### config.mk
export PLATFORM = asap7
export DESIGN_NAME = settle_timer
export DESIGN_NICKNAME = d
export VERILOG_FILES = /design/src/rtl/gate_tt_pkg.sv /design/src/rtl/settle_timer.sv
export SDC_FILE = /design/constraint.sdc
export NUM_CORES = 1
export LEC_CHECK = 0
export ABC_CLOCK_PERIOD_IN_PS = 290
export BUFFER_PORTS_ARGS = -buffer_cell BUFx4_ASAP7_75t_R
export CORE_AREA = 1.2 1.2 5.3 5.5
export CORNER = BC
export CTS_BUF_LIST = BUFx2_ASAP7_75t_R BUFx4_ASAP7_75t_R BUFx8_ASAP7_75t_R
export DETAILED_ROUTE_END_ITERATION = 12
export DIE_AREA = 0 0 6.5 6.7
export SLEW_MARGIN = 20
export SYNTH_ARGS = -nofsm -noshare
export SYNTH_HDL_FRONTEND = slang
export SYNTH_SLANG_ARGS = --single-unit
### constraint.sdc
# times in ps, capacitances in fF
create_clock -name clk -period 290 [get_ports clk]
set_clock_uncertainty 5 [all_clocks]
set_input_delay 14.5 -clock clk [delete_from_list [all_inputs] [get_ports clk]]
set_output_delay 14.5 -clock clk [all_outputs]
set_load 1 [all_outputs]
### src/rtl/gate_tt_pkg.sv
// Shared types and truth tables for the two-input gate truth-table exerciser.
// Tables are indexed by {a,b}: bit 0 = a0b0 ... bit 3 = a1b1.
package gate_tt_pkg;

  localparam int unsigned CNT_W = 4;
  localparam int unsigned IDX_W = 2;
  localparam int unsigned VEC_N = 4;

  typedef enum logic [2:0] {
    ST_IDLE,
    ST_DRIVE,
    ST_SETTLE,
    ST_SAMPLE,
    ST_DONE
  } tt_state_t;

  localparam logic [VEC_N-1:0] TT_AND  = 4'b1000;
  localparam logic [VEC_N-1:0] TT_OR   = 4'b1110;
  localparam logic [VEC_N-1:0] TT_NAND = 4'b0111;
  localparam logic [VEC_N-1:0] TT_NOR  = 4'b0001;
  localparam logic [VEC_N-1:0] TT_XOR  = 4'b0110;
  localparam logic [VEC_N-1:0] TT_XNOR = 4'b1001;

  // True when the observed gate output disagrees with the table entry for idx.
  function automatic logic tt_miss(input logic [VEC_N-1:0] tt,
                                   input logic [IDX_W-1:0] idx,
                                   input logic             out);
    return out != tt[idx];
  endfunction

endpackage

### src/rtl/settle_timer.sv
// Loadable down-counter that flags when the settle interval has elapsed.
// zero is registered alongside the count so consumers see a flop output.
module settle_timer
  import gate_tt_pkg::*;
(
  input  logic             clk,
  input  logic             rst,
  input  logic             load,
  input  logic [CNT_W-1:0] load_val,
  output logic             zero
);

  logic [CNT_W-1:0] cnt;

  always_ff @(posedge clk or posedge rst) begin
    if (rst) begin
      cnt  <= '0;
      zero <= 1'b1;
    end else if (load) begin
      cnt  <= load_val;
      zero <= (load_val == '0);
    end else if (!zero) begin
      cnt  <= cnt - CNT_W'(1);
      zero <= (cnt == CNT_W'(1));
    end
  end

endmodule

==> results of run 1 <==
report_power, final:
group          internal [mW]  switching [mW]  leakage (nW)
Sequential            0.0268         0.00511         0.582
Combinational         0.0165          0.0103          2.21
Clock                 0.0180          0.0102         0.174
Total                 0.0614          0.0256          2.97
worst paths after layout:
| path | slack, ps | endpoint | start |
|---|---|---|---|
| worst max-delay path | 154 | zero | zero |
| worst min-delay path | 0.6 | cnt[1] | load |
| worst max register to register | 162 | zero | cnt[0] |
| worst min register to register | 47 | cnt[3] | cnt[3] |
| max in group asynchronous | 252 | zero | rst |
| min in group asynchronous | 5 | cnt[0] | rst |
per-layer routing:
layer	vias up	part of all wire	GRT usage
M4	5	0.11	0.0116
M2	169	0.40	0.0437
M5	0	0.079	0.0237
M7	-	0	0
M1	117	-	-
M3	15	0.40	0.0343
M6	0	0	0
cells in the mapped netlist, drive strengths merged, types with 2 or more instances:
master	n
AND4	2
XOR2	3
NAND2	5
DFFASRHQN	5
INV	3
OAI21	3
cell type report:
type	instances	share of cell area
Tie cell	5	0.0339
Timing Repair Buffer	8	0.122
Sequential cell	5	0.294
Tap cell	30	0.136
Inverter	3	0.0204
Multi-Input combinational cell	19	0.348
Clock buffer	4	0.0452
cells by family (layout without fill, tap and decap cells):
family / after synthesis / after routing / synth area share
buffers and inverters: 4 / 15 / 0.0497
AOI/OAI and AO/OA: 5 / 5 / 0.149
xor gates and xnor gates: 4 / 4 / 0.149
and+or+nand+nor: 10 / 10 / 0.212
other: 1 / 5 / 0.00993
DFF: 5 / 5 / 0.430
flip-flops by register name (all words and copies together) (netlist names):
name / flops
cnt: 4
zero: 1
metrics by stage:
step           area [sq um]  total power [mW]  setup WS, ps  cells
2_1_floorplan          4.58            0.0534           168     33
3_3_place_gp           6.08            0.0590           167     69
3_5_place_dp           6.08            0.0589           165     69
4_1_cts                6.44            0.0878           153     74
5_1_grt                6.44            0.0908           148     74
6_report               6.44            0.0870           154     74
critical path, cell delays in order, from the launching register on:
cell and delay, ps:
DFFASRHQNx1_ASAP7_75t_R 53, INVx1_ASAP7_75t_R 16, BUFx4_ASAP7_75t_R 21
repair_timing:
item                      CTS  global route
hold buffers                1             0
hold endpoints to repair    5             0
setup buffers               0             0
==> impl_metrics.toml, run 1 <==
[grt]
grt_max_degree = 11
leftover_overflow_at_the_end_of_global_routing = 0
global_route.usage.total = 0.0224
wire_length_of_the_first_global_routing_pass_microns = 112
vias_in_the_first_global_route = 288

[hold_path]
worst_hold_path_type = "in2reg"
hold-path-cell-count = 2

[drt]
via_per_inst = 4.14
drtAntennaViolNets = 0
drc = 0
first_iter_violations = 0
wl_m4_microns = 7
detailroute.via_count = 306
route.final.wire_length_microns = 63
m3_length_microns = 25
wl_m2_microns = 25
routed_wire_length_per_instance_microns = 0.851
drtPass1Iterations = 1

[floorplan]
fp.dieW_microns = 6.50
initial_utilization = 0.268
floorplan.die.height_microns = 6.70
ioPinCount = 8
core_area_sq_um = 16.4
fp-row-count = 15
die_area_sq_um = 43.6

[placement]
port_buffers = 7
globalplace.congestion = 0.450
detailed_place_hpwl_microns = 54.5

[yosys]
ys_top_cells_by_area = "DFFASRHQNx1_ASAP7_75t_R 43%, NAND2x1_ASAP7_75t_R 9.9%, OAI21x1_ASAP7_75t_R 7.9%"
yosysWarningCount = 1
synth_largest_type_area_fraction = 0.430
netlist_area_sq_um = 4.40
post-synth-top-area-cell = "DFFASRHQNx1_ASAP7_75t_R"
synth_cells = 29
synth.distinct_cells = 16
synth_flop_cell = "DFFASRHQNx1_ASAP7_75t_R"
synth_seq_area_share = 0.430
synth_area_per_cell_sq_um = 0.152
yosys_register_bits = 5
synth_async_sr_flop_share = 1.00

[layout]
total_nets_final = 52
fillerInstances = 91
num_antenna_cells = 0
layout-area-overhead-vs-synth_pct = 46.4
multi_input_gate_area_sq_um = 2.25
sequential_cell_area_sq_um = 1.90
fin_util = 0.393
layout-drive-gt1-share = 0.386
final_cell_mix = "7 x BUFx4_ASAP7_75t_R, 5 x NAND2x1_ASAP7_75t_R, 5 x BUFx2_ASAP7_75t_R, 5 x DFFASRHQNx1_ASAP7_75t_R, 5 x TIEHIx1_ASAP7_75t_R"
final_common_cell = "BUFx4_ASAP7_75t_R"

[clock_network]
cts_tree = "done"
max-clock-path-buffers = 2
cts-resized-gates = 0
path_clk_slew_ps = 9
cts_made_buffers = 3
cts_htree_levels = 1
clock_tree.root_cell = "BUFx2_ASAP7_75t_R"
worst_skew_pair.late_latency_ps = 26
number_of_sinks_driven_by_the_clock_tree = 5

[sta]
max_clock_freq_mhz = 7330
timing.final.setup_violations = 0
finalMaxSlewViolations = 0
final.setup.tns_ps = 0
period_share = 0.471
hold_viol = 0
timing_worst_slew_pin_value_ps = 39.6
rsz0062_at_grt = "no"
slew-limit-headroom = 0.876
finalHoldWorstSlack_ps = 0.607
finalCriticalPeriod_ps = 136

[worst_setup_path]
critical_path.max_fanout = 5
cp_data_arrival_time_ps = 117
worst_setup_path_start_kind = "flip-flop"
timing.critical_path.required_ps = 271
setup.worst_path.end_class = "primary output"
critical_path_class = "reg2out"
reg2regPathDepth = 3

[pwr]
power.density_cell_area_mw_per_mm2 = 13500
ir_worst_vdd_mv = 2.23
power.static_leakage_nw = 2.97

[run]
drv_cap = 0

[outcome]
status = "completed"
Power figures use the tool's default switching activity.
==> run 2, diff against run 1 <==
ABC_CLOCK_PERIOD_IN_PS = 140   (was 290)
clock period = 140 ps   (was 290 ps; I/O delays follow)
==> impl_metrics.toml, run 2 (synthesis gave the netlist of run 1 again) <==
[outcome]
status = "completed"

[pwr]
power.density_cell_area_mw_per_mm2 = 26500
comb_power_share = 0.331
ir_worst_vdd_mv = 4.28
clock_power_share = 0.313
power.static_leakage_nw = 3.30
cell_int_power_uw = 131
power_switching_uw = 53.7
seq_power_share = 0.356
switching_share = 0.290

[floorplan]
fp.dieW_microns = 6.50
floorplan.die.height_microns = 6.70
die_area_sq_um = 43.6
fp-row-count = 15
initial_utilization = 0.268
core_area_sq_um = 16.4
ioPinCount = 8

[drt]
drtAntennaViolNets = 0
first_iter_violations = 10
drtPass1Iterations = 2
drc = 0
detailroute.via_count = 306
m3_length_microns = 28
wl_m4_microns = 7
route.final.wire_length_microns = 64
via_per_inst = 3.78
routed_wire_length_per_instance_microns = 0.790
wl_m2_microns = 23

[worst_setup_path]
critical_path.max_fanout = 5
worst_setup_path_start_kind = "flip-flop"
timing.critical_path.required_ps = 156
setup.worst_path.end_class = "flip-flop"
reg2reg_slack_ps = 12
cp_data_arrival_time_ps = 144
critical_path_class = "reg2reg"

[grt]
global_route.usage.total = 0.0241
leftover_overflow_at_the_end_of_global_routing = 0
vias_in_the_first_global_route = 345
grt_max_degree = 11
wire_length_of_the_first_global_routing_pass_microns = 125

[layout]
num_antenna_cells = 0
leading_registers_by_flop_count = "cnt: 4 flops, zero: 1 flops"
layout-area-overhead-vs-synth_pct = 58.3
largest_register_ff_count = 4
register_with_the_most_flip_flops = "cnt"
fillerInstances = 93
final_cell_mix = "11 x BUFx2_ASAP7_75t_R, 7 x BUFx4_ASAP7_75t_R, 5 x NAND2x1_ASAP7_75t_R, 5 x DFFASRHQNx1_ASAP7_75t_R, 5 x TIEHIx1_ASAP7_75t_R"
final_cell_area_sq_um = 6.97
layout-drive-gt1-share = 0.471
final_common_cell = "BUFx2_ASAP7_75t_R"
total_nets_final = 59
fin_util = 0.425

[run]
drv_cap = 0

[clock_network]
path_clk_slew_ps = 8
cts_tree = "done"
cts_made_buffers = 3
number_of_sinks_driven_by_the_clock_tree = 5
max-clock-path-buffers = 2
worst_skew_pair.late_latency_ps = 26
cts_htree_levels = 1
clock_tree.root_cell = "BUFx2_ASAP7_75t_R"

[placement]
globalplace.congestion = 0.448
port_buffers = 7
place_area_sq_um = 6.08
detailed_place_hpwl_microns = 54.3

[sta]
hold_viol = 0
period_share = 0.915
timing_worst_slew_pin_value_ps = 36.0
rsz0062_at_grt = "no"
timing.final.setup_violations = 0
final.setup.tns_ps = 0
finalMaxSlewViolations = 0
max_clock_freq_mhz = 7800
slew-limit-headroom = 0.888
finalCriticalPeriod_ps = 128

[hold_path]
worst_hold_path_type = "in2reg"
run 2: power by group through the flow:
stage	combinational (mW)	sequential (mW)	clock [mW]
final	0.0612	0.0658	0.0579
after global routing	0.0645	0.0669	0.0616
after global placement	0.0557	0.0666	0
after CTS	0.0613	0.0661	0.0587
after detailed placement	0.0552	0.0668	0
after floorplan	0.0447	0.0659	0
run 2: metrics by stage:
stage	setup WS, ps	std cells	hold slack, ps	total power, mW
global placement	15.8	69	16.6	0.122
CTS	3.38	80	5.27	0.186
floorplan	18.4	33	-0.950	0.111
finish	11.9	81	5.12	0.185
global route	7.70	81	5.76	0.193
detailed placement	15.1	69	16.5	0.122
run 2: worst max-delay path, stage by stage, from the launching register on:
cell and delay (ps):
DFFASRHQNx1_ASAP7_75t_R 51, BUFx3_ASAP7_75t_R 20, XOR2x2_ASAP7_75t_R 24, NOR2x1_ASAP7_75t_R 7, AO21x1_ASAP7_75t_R 16
run 2: cell type report:
type / count / area [sq um] / area share
sequential: 5 / 1.90 / 0.272
multi-input combinational: 19 / 2.25 / 0.322
tie: 5 / 0.219 / 0.0314
inverter: 3 / 0.131 / 0.0188
clock buffer: 4 / 0.292 / 0.0418
tap: 30 / 0.875 / 0.126
timing repair buffer: 15 / 1.31 / 0.188
run 2: what timing repair did:
| action | CTS | global route |
|---|---|---|
| hold buffers | 7 | 1 |
| setup buffers | 0 | 1 |
| resized for setup | 0 | 0 |
| hold endpoints to repair | 9 | 1 |
| setup endpoints to repair | 0 | 1 |
run 2: routing by layer:
metal  vias to the layer above  GRT usage  part of all wire
M1                         131          -                 -
M2                         159     0.0464              0.36
M3                          12     0.0389              0.44
M4                           4     0.0126              0.11
M5                           0     0.0237             0.063
M6                           0          0                 0
M7                           -          0                 0
run 2: worst paths after layout:
path,startpoint,end,depth (start not counted)
max in group asynchronous,rst,zero,4
setup / recovery,zero,cnt[0],4
min in group asynchronous,rst,cnt[1],4
hold reg to reg,cnt[3],cnt[3],2
setup reg to reg,zero,cnt[0],4
hold / removal,load,cnt[1],3
==> run 3, diff against run 2 <==
CELL_PAD_IN_SITES_DETAIL_PLACEMENT = 2   (was default)
CELL_PAD_IN_SITES_GLOBAL_PLACEMENT = 2   (was default)
PLACE_DENSITY_LB_ADDON = 0.1   (was default)
==> impl_metrics.toml, run 3 (synthesis gave the netlist of run 1 again) <==
[hold_path]
worstHoldEndpoint = "cnt[1]"
worst_hold_path_type = "in2reg"
hold-path-cell-count = 4
hp-start = "load_val[1]"

[worst_setup_path]
reg2reg_slack_ps = 13
timing.rr.end = "zero"
critical_path_class = "reg2out"
worst_setup_path_start_kind = "flip-flop"
critical_path.max_fanout = 5
rr_startpoint = "cnt[0]"
timing.critical_path.required_ps = 128
cp_data_arrival_time_ps = 118
setup.worst_path.end_class = "primary output"
reg2regPathDepth = 3

[pwr]
power.static_leakage_nw = 3.23
ir_worst_vdd_mv = 3.95
power.density_cell_area_mw_per_mm2 = 27100
fin_total_pwr_uw = 186

[clock_network]
hold_buffers = 7
number_of_sinks_driven_by_the_clock_tree = 5
max-clock-path-buffers = 2
cts_htree_levels = 1
worst_skew_pair.late_latency_ps = 26
cts-resized-gates = 0
cts_made_buffers = 3
post-cts-setup-buffers = 0
cts_tree = "done"
clock_tree.root_cell = "BUFx2_ASAP7_75t_R"
path_clk_slew_ps = 9

[outcome]
status = "completed"

[layout]
total_nets_final = 58
layout-drive-gt1-share = 0.460
leading_registers_by_flop_count = "cnt: 4 flops, zero: 1 flops"
layout-area-overhead-vs-synth_pct = 56.3
largest_register_ff_count = 4
register_with_the_most_flip_flops = "cnt"
final_cell_mix = "11 x BUFx2_ASAP7_75t_R, 7 x BUFx4_ASAP7_75t_R, 5 x NAND2x1_ASAP7_75t_R, 5 x DFFASRHQNx1_ASAP7_75t_R, 5 x TIEHIx1_ASAP7_75t_R"
num_antenna_cells = 0
final_common_cell = "BUFx2_ASAP7_75t_R"

[placement]
detailed_place_hpwl_microns = 73.4
port_buffers = 7
globalplace.congestion = 0.462

[run]
drv_cap = 0

[drt]
detailroute.via_count = 322
drc = 0
drtAntennaViolNets = 0
routed_wire_length_per_instance_microns = 1.21
via_per_inst = 4.03
first_iter_violations = 7
drtPass1Iterations = 2
route.final.wire_length_microns = 97

[sta]
period_share = 0.931
finalCriticalPeriod_ps = 130
hold_viol = 0
final.setup.tns_ps = 0
finalMaxSlewViolations = 0
max_clock_freq_mhz = 7670
slew-limit-headroom = 0.872
timing_worst_slew_pin_value_ps = 40.8
timing.final.setup_violations = 0
rsz0062_at_grt = "no"

[floorplan]
floorplan.die.height_microns = 6.70
ioPinCount = 8
fp-row-count = 15
die_area_sq_um = 43.6
initial_utilization = 0.268
fp.dieW_microns = 6.50
core_area_sq_um = 16.4

[grt]
leftover_overflow_at_the_end_of_global_routing = 0
global_route.usage.total = 0.0327
wire_length_of_the_first_global_routing_pass_microns = 163
grt_max_degree = 11
vias_in_the_first_global_route = 355
run 3: cell count changes in the layout (fill, tap and decap cells not counted), sizes merged:
cell  previous run  this run
BUF             19        18
run 3: final cells by class:
cell class	instances	area, sq um
multi-input cells	19	2.25
clock buffers	4	0.292
well taps	30	0.875
tie cells	5	0.219
flip-flops and latches	5	1.90
fillers	121	9.52
inverters	3	0.131
repair buffers	14	1.22
run 3: power breakdown:
part           leakage [nW]  internal (mW)  total [mW]  switching (mW)
Combinational          2.47         0.0370      0.0599          0.0229
Sequential            0.582         0.0555      0.0665          0.0110
Clock                 0.174         0.0374      0.0600          0.0226
Total                  3.23          0.130       0.186          0.0564
run 3: how the worst max path moves through the flow:
stage                 from  endpoint  slack (ps)  depth (start not counted)
floorplan           cnt[0]      zero          18                          3
global placement    cnt[0]      zero          16                          3
detailed placement  cnt[0]      zero          14                          3
CTS                   zero      zero           9                          2
global route          zero      zero           4                          2
finish                zero      zero          10                          2
run 3: worst max-delay path: stages (launching register included):
cell and delay, ps:
DFFASRHQNx1_ASAP7_75t_R 54, INVx1_ASAP7_75t_R 16, BUFx4_ASAP7_75t_R 21
run 3: stage by stage:
| stage | util | instances | worst slack, ps | cell area, sq um | hold WS (ps) |
|---|---|---|---|---|---|
| 2_1_floorplan | - | 33 | 18.4 | 4.58 | -0.950 |
| 3_3_place_gp | 0.371 | 69 | 15.7 | 6.08 | 16.4 |
| 3_5_place_dp | 0.371 | 69 | 13.5 | 6.08 | 16.4 |
| 4_1_cts | 0.420 | 80 | 8.82 | 6.88 | 4.58 |
| 5_1_grt | 0.420 | 80 | 4.15 | 6.88 | 4.88 |
| 6_report | 0.420 | 80 | 9.64 | 6.88 | 4.85 |
run 3: metal layers:
layer  wire, microns  GRT usage
M2                35     0.0507
M3                49     0.0701
M4                 9     0.0242
M5                 2     0.0154
M6                 0          0
M7                 0          0
